### src/rtl/svfloat.sv
// rtl/svfloat.sv - float field layouts shared by the svfloat arithmetic blocks
package svfloat;

    typedef struct packed {
        logic        sign;
        logic [7:0]  exponent;
        logic [22:0] mantissa;
    } float32;

    typedef struct packed {
        logic        sign;
        logic [4:0]  exponent;
        logic [9:0]  mantissa;
    } float16;

endpackage

### src/rtl/svfloat_muldiv.sv
// rtl/svfloat_muldiv.sv - fixed-latency float multiplier/divider, subnormals flushed, truncating
import svfloat::*;

module svfloat_muldiv #(
    parameter type   float        = float32,
    parameter string mode         = "mul",
    parameter int    plr_pre_mul  = 0,
    parameter int    plr_post_mul = 0
) (
    input  logic clk,
    input  float lhs,
    input  float rhs,
    output float result
);

    localparam int            ew   = $bits(lhs.exponent);
    localparam int            mw   = $bits(lhs.mantissa);
    localparam int            fw   = $bits(float);
    localparam logic [ew-1:0] emax = '1;
    localparam logic [ew+1:0] bias = (ew+2)'((1 << (ew - 1)) - 1);

    float a, b, r_comb;

    if (plr_pre_mul == 0) begin : g_pre_none
        assign a = lhs;
        assign b = rhs;
    end else begin : g_pre
        logic [plr_pre_mul-1:0][2*fw-1:0] pipe;
        // Operand pairs shift through the input stages; data only, never reset
        always_ff @(posedge clk) begin
            pipe[0] <= {lhs, rhs};
            for (int i = 1; i < plr_pre_mul; i++) pipe[i] <= pipe[i-1];
        end
        assign {a, b} = pipe[plr_pre_mul-1];
    end

    // Zero exponent is treated as zero, which flushes subnormal inputs
    logic a_zero, b_zero, a_inf, b_inf, a_nan, b_nan;
    assign a_zero = (a.exponent == '0);
    assign b_zero = (b.exponent == '0);
    assign a_inf  = (a.exponent == emax) && (a.mantissa == '0);
    assign b_inf  = (b.exponent == emax) && (b.mantissa == '0);
    assign a_nan  = (a.exponent == emax) && (a.mantissa != '0);
    assign b_nan  = (b.exponent == emax) && (b.mantissa != '0);

    logic [mw:0]   ma, mb;
    logic [ew+1:0] ea, eb;
    assign ma = {1'b1, a.mantissa};
    assign mb = {1'b1, b.mantissa};
    assign ea = {2'b00, a.exponent};
    assign eb = {2'b00, b.exponent};

    logic [ew+1:0] e_norm;
    logic [mw-1:0] m_norm;
    logic          sp_nan, sp_inf, sp_zero;

    if (mode == "div") begin : g_div
        logic [2*mw+2:0] num, den, q;
        logic            unused_q;
        assign num      = {ma, {(mw+2){1'b0}}};
        assign den      = {{(mw+2){1'b0}}, mb};
        assign q        = num / den;
        // Quotient lies in (0.5, 2); bit mw+2 set means ma >= mb
        assign m_norm   = q[mw+2] ? q[mw+1:2] : q[mw:1];
        assign e_norm   = ea - eb + bias - {{(ew+1){1'b0}}, ~q[mw+2]};
        assign sp_nan   = a_nan | b_nan | (a_zero & b_zero) | (a_inf & b_inf);
        assign sp_inf   = a_inf | b_zero;
        assign sp_zero  = a_zero | b_inf;
        assign unused_q = ^{q[2*mw+2:mw+3], q[0]};
    end else begin : g_mul
        logic [2*mw+1:0] prod;
        logic            unused_prod;
        assign prod        = {{(mw+1){1'b0}}, ma} * {{(mw+1){1'b0}}, mb};
        // Product lies in [1, 4); top bit set needs one extra exponent step
        assign m_norm      = prod[2*mw+1] ? prod[2*mw:mw+1] : prod[2*mw-1:mw];
        assign e_norm      = ea + eb - bias + {{(ew+1){1'b0}}, prod[2*mw+1]};
        assign sp_nan      = a_nan | b_nan | (a_inf & b_zero) | (a_zero & b_inf);
        assign sp_inf      = a_inf | b_inf;
        assign sp_zero     = a_zero | b_zero;
        assign unused_prod = ^prod[mw-1:0];
    end

    logic under, over;
    assign under = e_norm[ew+1] || (e_norm == '0);
    assign over  = (e_norm[ew:0] >= {1'b0, emax});

    // Special operands dominate; otherwise saturate to inf or flush to zero on range exit
    always_comb begin
        r_comb      = '0;
        r_comb.sign = a.sign ^ b.sign;
        if (sp_nan) begin
            r_comb.sign     = 1'b0;
            r_comb.exponent = emax;
            r_comb.mantissa = {1'b1, {(mw-1){1'b0}}};
        end else if (sp_inf || (!sp_zero && !under && over)) begin
            r_comb.exponent = emax;
        end else if (!sp_zero && !under) begin
            r_comb.exponent = e_norm[ew-1:0];
            r_comb.mantissa = m_norm;
        end
    end

    if (plr_post_mul == 0) begin : g_post_none
        assign result = r_comb;
    end else begin : g_post
        logic [plr_post_mul-1:0][fw-1:0] pipe;
        // Results shift through the output stages; data only, never reset
        always_ff @(posedge clk) begin
            pipe[0] <= r_comb;
            for (int i = 1; i < plr_post_mul; i++) pipe[i] <= pipe[i-1];
        end
        assign result = pipe[plr_post_mul-1];
    end

endmodule

### src/rtl/svfloat_rr_arbiter.sv
// rtl/svfloat_rr_arbiter.sv - combinational round-robin grant search starting at ptr
module svfloat_rr_arbiter #(
    parameter int  n  = 4,
    localparam int iw = (n > 1) ? $clog2(n) : 1
) (
    input  logic [n-1:0]  req,
    input  logic [iw-1:0] ptr,
    output logic [n-1:0]  grant_onehot,
    output logic [iw-1:0] grant_idx,
    output logic          any
);

    logic [iw-1:0] cand;

    // First requesting index at or after ptr, wrapping at n
    always_comb begin
        grant_onehot = '0;
        grant_idx    = '0;
        any          = 1'b0;
        cand         = '0;
        for (int k = 0; k < n; k++) begin
            cand = iw'((int'(ptr) + k) % n);
            if (!any && req[cand]) begin
                any                = 1'b1;
                grant_idx          = cand;
                grant_onehot[cand] = 1'b1;
            end
        end
    end

endmodule

### src/rtl/svfloat_muldiv_arbiter.sv
// rtl/svfloat_muldiv_arbiter.sv - round-robin share of one svfloat_muldiv with tagged result FIFO; SVFLOAT_MULDIV_ARB_STATS_EN adds counters
import svfloat::*;

module svfloat_muldiv_arbiter #(
    parameter type   float        = float32,
    parameter string mode         = "mul",
    parameter int    n_req        = 4,
    parameter int    plr_pre_mul  = 0,
    parameter int    plr_post_mul = 0,
    parameter int    fifo_depth   = 4,
    localparam int   fw           = $bits(float),
    localparam int   tag_width    = (n_req > 1) ? $clog2(n_req) : 1
) (
    input  logic                 clk,
    input  logic                 rst,
    input  logic [n_req-1:0]     req_valid,
    output logic [n_req-1:0]     req_ready,
    input  logic [n_req*fw-1:0]  req_lhs,
    input  logic [n_req*fw-1:0]  req_rhs,
    output logic                 res_valid,
    input  logic                 res_ready,
    output logic [fw-1:0]        res_data,
    output logic [tag_width-1:0] res_tag
`ifdef SVFLOAT_MULDIV_ARB_STATS_EN
    ,
    output logic [31:0]          stat_issued,
    output logic [31:0]          stat_stalled
`endif
);

    localparam int L     = plr_pre_mul + plr_post_mul;
    localparam int cnt_w = $clog2(fifo_depth + 1);
    localparam int aw    = (fifo_depth > 1) ? $clog2(fifo_depth) : 1;

    logic [tag_width-1:0]    ptr, grant_idx, push_tag;
    logic [n_req-1:0]        grant_onehot;
    logic                    any_req, can_issue, issue, push, pop;
    logic [cnt_w-1:0]        inflight_cnt, fifo_cnt;
    logic [aw-1:0]           wr_ptr, rd_ptr;
    logic [fw+tag_width-1:0] mem [fifo_depth];
    float                    unit_lhs, unit_rhs, unit_res;

    svfloat_rr_arbiter #(.n(n_req)) u_arb (
        .req          (req_valid),
        .ptr          (ptr),
        .grant_onehot (grant_onehot),
        .grant_idx    (grant_idx),
        .any          (any_req)
    );

    // Credits come from registered counts only: a slot freed by a pop is usable next cycle
    assign can_issue = ({1'b0, inflight_cnt} + {1'b0, fifo_cnt}) < (cnt_w+1)'(fifo_depth);
    assign req_ready = rst ? '0 : (grant_onehot & {n_req{can_issue}});
    assign issue     = any_req && can_issue && !rst;

    // Unit sees zero operands on idle cycles
    assign unit_lhs = issue ? float'(req_lhs[grant_idx*fw +: fw]) : '0;
    assign unit_rhs = issue ? float'(req_rhs[grant_idx*fw +: fw]) : '0;

    svfloat_muldiv #(
        .float        (float),
        .mode         (mode),
        .plr_pre_mul  (plr_pre_mul),
        .plr_post_mul (plr_post_mul)
    ) u_unit (
        .clk    (clk),
        .lhs    (unit_lhs),
        .rhs    (unit_rhs),
        .result (unit_res)
    );

    if (L == 0) begin : g_tag_direct
        assign push     = issue;
        assign push_tag = grant_idx;
    end else begin : g_tag_pipe
        logic [L-1:0]                sr_valid;
        logic [L-1:0][tag_width-1:0] sr_tag;
        // Issue marker travels alongside the unit; clearing it on reset hides stale unit output
        always_ff @(posedge clk or posedge rst) begin
            if (rst) begin
                sr_valid <= '0;
                sr_tag   <= '0;
            end else begin
                sr_valid[0] <= issue;
                sr_tag[0]   <= grant_idx;
                for (int i = 1; i < L; i++) begin
                    sr_valid[i] <= sr_valid[i-1];
                    sr_tag[i]   <= sr_tag[i-1];
                end
            end
        end
        assign push     = sr_valid[L-1];
        assign push_tag = sr_tag[L-1];
    end

    assign res_valid           = (fifo_cnt != '0);
    assign pop                 = res_valid && res_ready;
    assign {res_tag, res_data} = mem[rd_ptr];

    // Round-robin pointer advances past the requester just served
    always_ff @(posedge clk or posedge rst) begin
        if (rst) begin
            ptr <= '0;
        end else if (issue) begin
            ptr <= (grant_idx == tag_width'(n_req - 1)) ? '0 : grant_idx + tag_width'(1);
        end
    end

    // Credits held by results issued but not yet pushed
    always_ff @(posedge clk or posedge rst) begin
        if (rst) begin
            inflight_cnt <= '0;
        end else if (issue && !push) begin
            inflight_cnt <= inflight_cnt + cnt_w'(1);
        end else if (push && !issue) begin
            inflight_cnt <= inflight_cnt - cnt_w'(1);
        end
    end

    // Circular buffer pointers and occupancy; push and pop may coincide even when full
    always_ff @(posedge clk or posedge rst) begin
        if (rst) begin
            wr_ptr   <= '0;
            rd_ptr   <= '0;
            fifo_cnt <= '0;
        end else begin
            if (push) wr_ptr <= (wr_ptr == aw'(fifo_depth - 1)) ? '0 : wr_ptr + aw'(1);
            if (pop)  rd_ptr <= (rd_ptr == aw'(fifo_depth - 1)) ? '0 : rd_ptr + aw'(1);
            if (push && !pop) begin
                fifo_cnt <= fifo_cnt + cnt_w'(1);
            end else if (pop && !push) begin
                fifo_cnt <= fifo_cnt - cnt_w'(1);
            end
        end
    end

    // Result storage; only entries between the read and write pointers are meaningful
    always_ff @(posedge clk) begin
        if (push) mem[wr_ptr] <= {push_tag, unit_res};
    end

    // The unit cannot stall, so a push into a full FIFO without a pop would lose a result
    a_no_overflow: assert property (@(posedge clk) disable iff (rst)
        !(push && !pop && (fifo_cnt == cnt_w'(fifo_depth))));

`ifdef SVFLOAT_MULDIV_ARB_STATS_EN
    // Issue count and cycles where someone waited but nothing issued; both wrap
    always_ff @(posedge clk or posedge rst) begin
        if (rst) begin
            stat_issued  <= '0;
            stat_stalled <= '0;
        end else begin
            if (issue) stat_issued <= stat_issued + 32'd1;
            if ((|req_valid) && !issue) stat_stalled <= stat_stalled + 32'd1;
        end
    end
`endif

endmodule
### config.mk
export PLATFORM = ihp-sg13g2
export DESIGN_NAME = svfloat_muldiv_arbiter
export DESIGN_NICKNAME = d
export VERILOG_FILES = /design/src/rtl/svfloat.sv /design/src/rtl/svfloat_muldiv.sv /design/src/rtl/svfloat_rr_arbiter.sv /design/src/rtl/svfloat_muldiv_arbiter.sv
export SDC_FILE = /design/constraint.sdc
export NUM_CORES = 2
export LEC_CHECK = 0
export ABC_AREA = 1
export BUFFER_PORTS_ARGS = -buffer_cell sg13g2_buf_2
export CAP_MARGIN = 5
export CORE_UTILIZATION = 34
export CTS_BUF_LIST = sg13g2_buf_16
export CTS_CLUSTER_SIZE = 6
export DETAILED_ROUTE_END_ITERATION = 16
export SYNTH_ARGS = -nofsm -noshare
export SYNTH_HDL_FRONTEND = slang
export SYNTH_SLANG_ARGS = --single-unit
export TNS_END_PERCENT = 30
### constraint.sdc
create_clock -name clk -period 19.3 [get_ports clk]
set_input_delay 1.93 -clock clk [delete_from_list [all_inputs] [get_ports clk]]
set_output_delay 1.93 -clock clk [all_outputs]
set_load 0.01 [all_outputs]
==> impl_metrics.json <==
{
  "crit_end": "mem[3][10]$_DFFE_PP_",
  "cts_buffer_depth": 3,
  "routed.top_layer": "Metal5",
  "grt_pass1_wl_um": 227000,
  "antenna_found_initial": 1,
  "timing.rr.start": "ptr[0]$_DFFE_PP0P_",
  "drt_wl_total_um": 151000,
  "post_drt_wl_per_cell_um": 25.1,
  "synthDistinctLibCells": 38,
  "syn_area_per_cell_um2": 10.9,
  "firstDrtPassIters": 5,
  "rows": 110,
  "critical_path_class": "primary input to register",
  "maxCapViolCount": 0,
  "grt_use_total_pct": 9.10,
  "fp.dieArea_um2": 208000,
  "worstReg2RegEnd": "mem[3][10]$_DFFE_PP_",
  "drv_fanout": 1,
  "yosysSeqAreaShare_pct": 11.8,
  "rrSetupSlack_ps": 10490,
  "diodes": 0,
  "insertion_delay_ps": 300,
  "synthesis.instances": 5541,
  "place.detailed.hpwl_um": 130000,
  "hold_violations": 0,
  "max_freq_mhz": 100,
  "io_buffers": 301,
  "synth_top_area_cell": "nand2_1",
  "synth_area_leaders": "nand2_1, xor2_1, dfrbpq_1",
  "die_h_um": 456,
  "cp_max_fo": 8,
  "cts_resized": 0,
  "status": "complete, but fails checks",
  "cp-start-kind": "primary input",
  "cp-startpoint": "req_valid[0]",
  "wl_metal3_um": 71800,
  "cts_tree": "done",
  "final_common_cell": "nand2_1",
  "postCtsHoldBufs": 0,
  "grt_max_degree": 17,
  "drt-initial-drc-count": 2049,
  "slew_violations": 0,
  "dp_cells": 5966,
  "violations": "fanout limit",
  "tns_ps": 0,
  "yosys_warnings": 1,
  "rsz0062_at_grt": "false",
  "ant_nets": 0,
  "skew_ps": 14.3,
  "cp_slowest_cell": "nand3_1",
  "setup_viol": 0,
  "areaGrowthSynthToFinish_pct": 4.26,
  "tightest_slew_ps": 893,
  "final_area_um2": 62800,
  "min_period_ps": 9980,
  "place_area_um2": 60500,
  "cts_htree_levels": 5,
  "relSlewSlack_pct": 64.4,
  "postCtsSetupBuffers": 0,
  "cp_slowest_stage_delay_ps": 290,
  "timing.critical_path.mode_cell": "nand2_1",
  "synth_area_um2": 60200,
  "tap-cell-count": 0,
  "r2r_cells": 65,
  "num_vias": 35200,
  "hold-path-cell-count": 2,
  "wl_metal2_um": 71900,
  "finalCritPeriodShare_pct": 51.7,
  "initial_core_util_pct": 34.4,
  "synth_top_area_share_pct": 15.4,
  "drc": 0,
  "final_cell_mix": "nand2_1, nor2_1, xor2_1",
  "clk_pin_slew_worst_paths_ps": 20,
  "gp_congestion": 0.559,
  "dieWidth_um": 456,
  "viasPerCell": 5.83,
  "final_layout_size_suffix_gt1_share_pct": 8.72,
  "grt-ovfl-total": 0,
  "coreArea_um2": 175000,
  "fillerInstances": 12000,
  "endpoint_kind": "register",
  "num_io_pins": 302,
  "root_buffer": "buf_16",
  "hold_class": "register to register",
  "synth_seq_cells": 145,
  "num-nets-final": 6280,
  "dr_wl_metal4_um": 7080,
  "grt_pass1_vias": 34100,
  "final_cells": 6030,
  "cts_made_buffers": 49,
  "crit_required_ps": 19480,
  "cts_num_sinks": 145,
  "crit_arrival_ps": 10160
}
[metal layers]
layer   GRT usage (%)  vias to the layer above
Metal1              -                    18300
Metal2           20.6                    15800
Metal3           16.0                     1010
Metal4          0.183                       39
Metal5         0.0342                        -
[logic make-up (layout without fill, tap and decap cells)]
logic type	after synthesis	in the layout	share of synthesized area, %
AOI/OAI and AO/OA	847	847	14.1
xor gates and xnor gates	912	912	22.0
buffers and inverters	738	1092	13.4
DFF	145	145	11.8
other	1	136	0.0121
and+or+nand+nor	2898	2898	38.7
[synth_stat cells, drive strengths merged]
| library cell | n |
|---|---|
| a21o | 185 |
| a221oi | 4 |
| nor3 | 43 |
| nand3 | 331 |
| dfrbpq | 145 |
| a21oi | 378 |
| and3 | 1 |
| nand3b | 20 |
| or2 | 6 |
| xnor2 | 340 |
| nor4 | 7 |
| dlygate4sd2 | 4 |
| nand2 | 1333 |
| xor2 | 572 |
| nor2 | 653 |
| buf | 266 |
| nor2b | 168 |
| and2 | 185 |
| nand2b | 140 |
| a22oi | 53 |
| nand4 | 11 |
| inv | 468 |
| tiehi | 1 |
| o21ai | 227 |
[metrics by stage]
stage                     utilization, %  hold WS, ps  worst slack [ps]
after detailed placement            34.6          283              9140
after floorplan                        -          271             11680
after global placement              34.6          282              9370
after global routing                35.9          299              8480
after CTS                           35.9          291              9450
final                               35.9          289              9320
[registers in the layout, indices dropped and copies added (netlist names)]
signal / cells
mem: 136
ptr: 2
fifo_cnt: 3
rd_ptr: 2
wr_ptr: 2
[worst max-delay path: cells and delay by family]
family | cells | cell delay, ps
buffers and inverters | 18 | 2500
xor gates and xnor gates | 13 | 2180
AOI/OAI and AO/OA | 1 | 130
and+or+nand+nor | 35 | 3400
[final cells by class]
class / count / area [um2] / share of cell area (%)
multi-input cells: 4657 / 45000 / 71.8
inverters: 468 / 2720 / 4.33
flip-flops and latches: 145 / 7100 / 11.3
clock inverters: 15 / 81.6 / 0.130
repair buffers: 560 / 4610 / 7.35
clock buffers: 49 / 2220 / 3.54
tie cells: 136 / 987 / 1.57
[worst min-delay path by stage]
stage / start / end / slack [ps]
6_report: mem[2][4]$_DFFE_PP_ / mem[2][4]$_DFFE_PP_ / 290
5_1_grt: mem[0][4]$_DFFE_PP_ / mem[0][4]$_DFFE_PP_ / 300
4_1_cts: mem[2][4]$_DFFE_PP_ / mem[2][4]$_DFFE_PP_ / 290
3_5_place_dp: mem[2][4]$_DFFE_PP_ / mem[2][4]$_DFFE_PP_ / 280
3_3_place_gp: mem[2][1]$_DFFE_PP_ / mem[2][1]$_DFFE_PP_ / 280
2_1_floorplan: mem[3][10]$_DFFE_PP_ / mem[3][10]$_DFFE_PP_ / 270
Power is left out: the tool's default activity adds up to more than one toggle a clock period on the data nets, which glitch-free logic cannot reach.
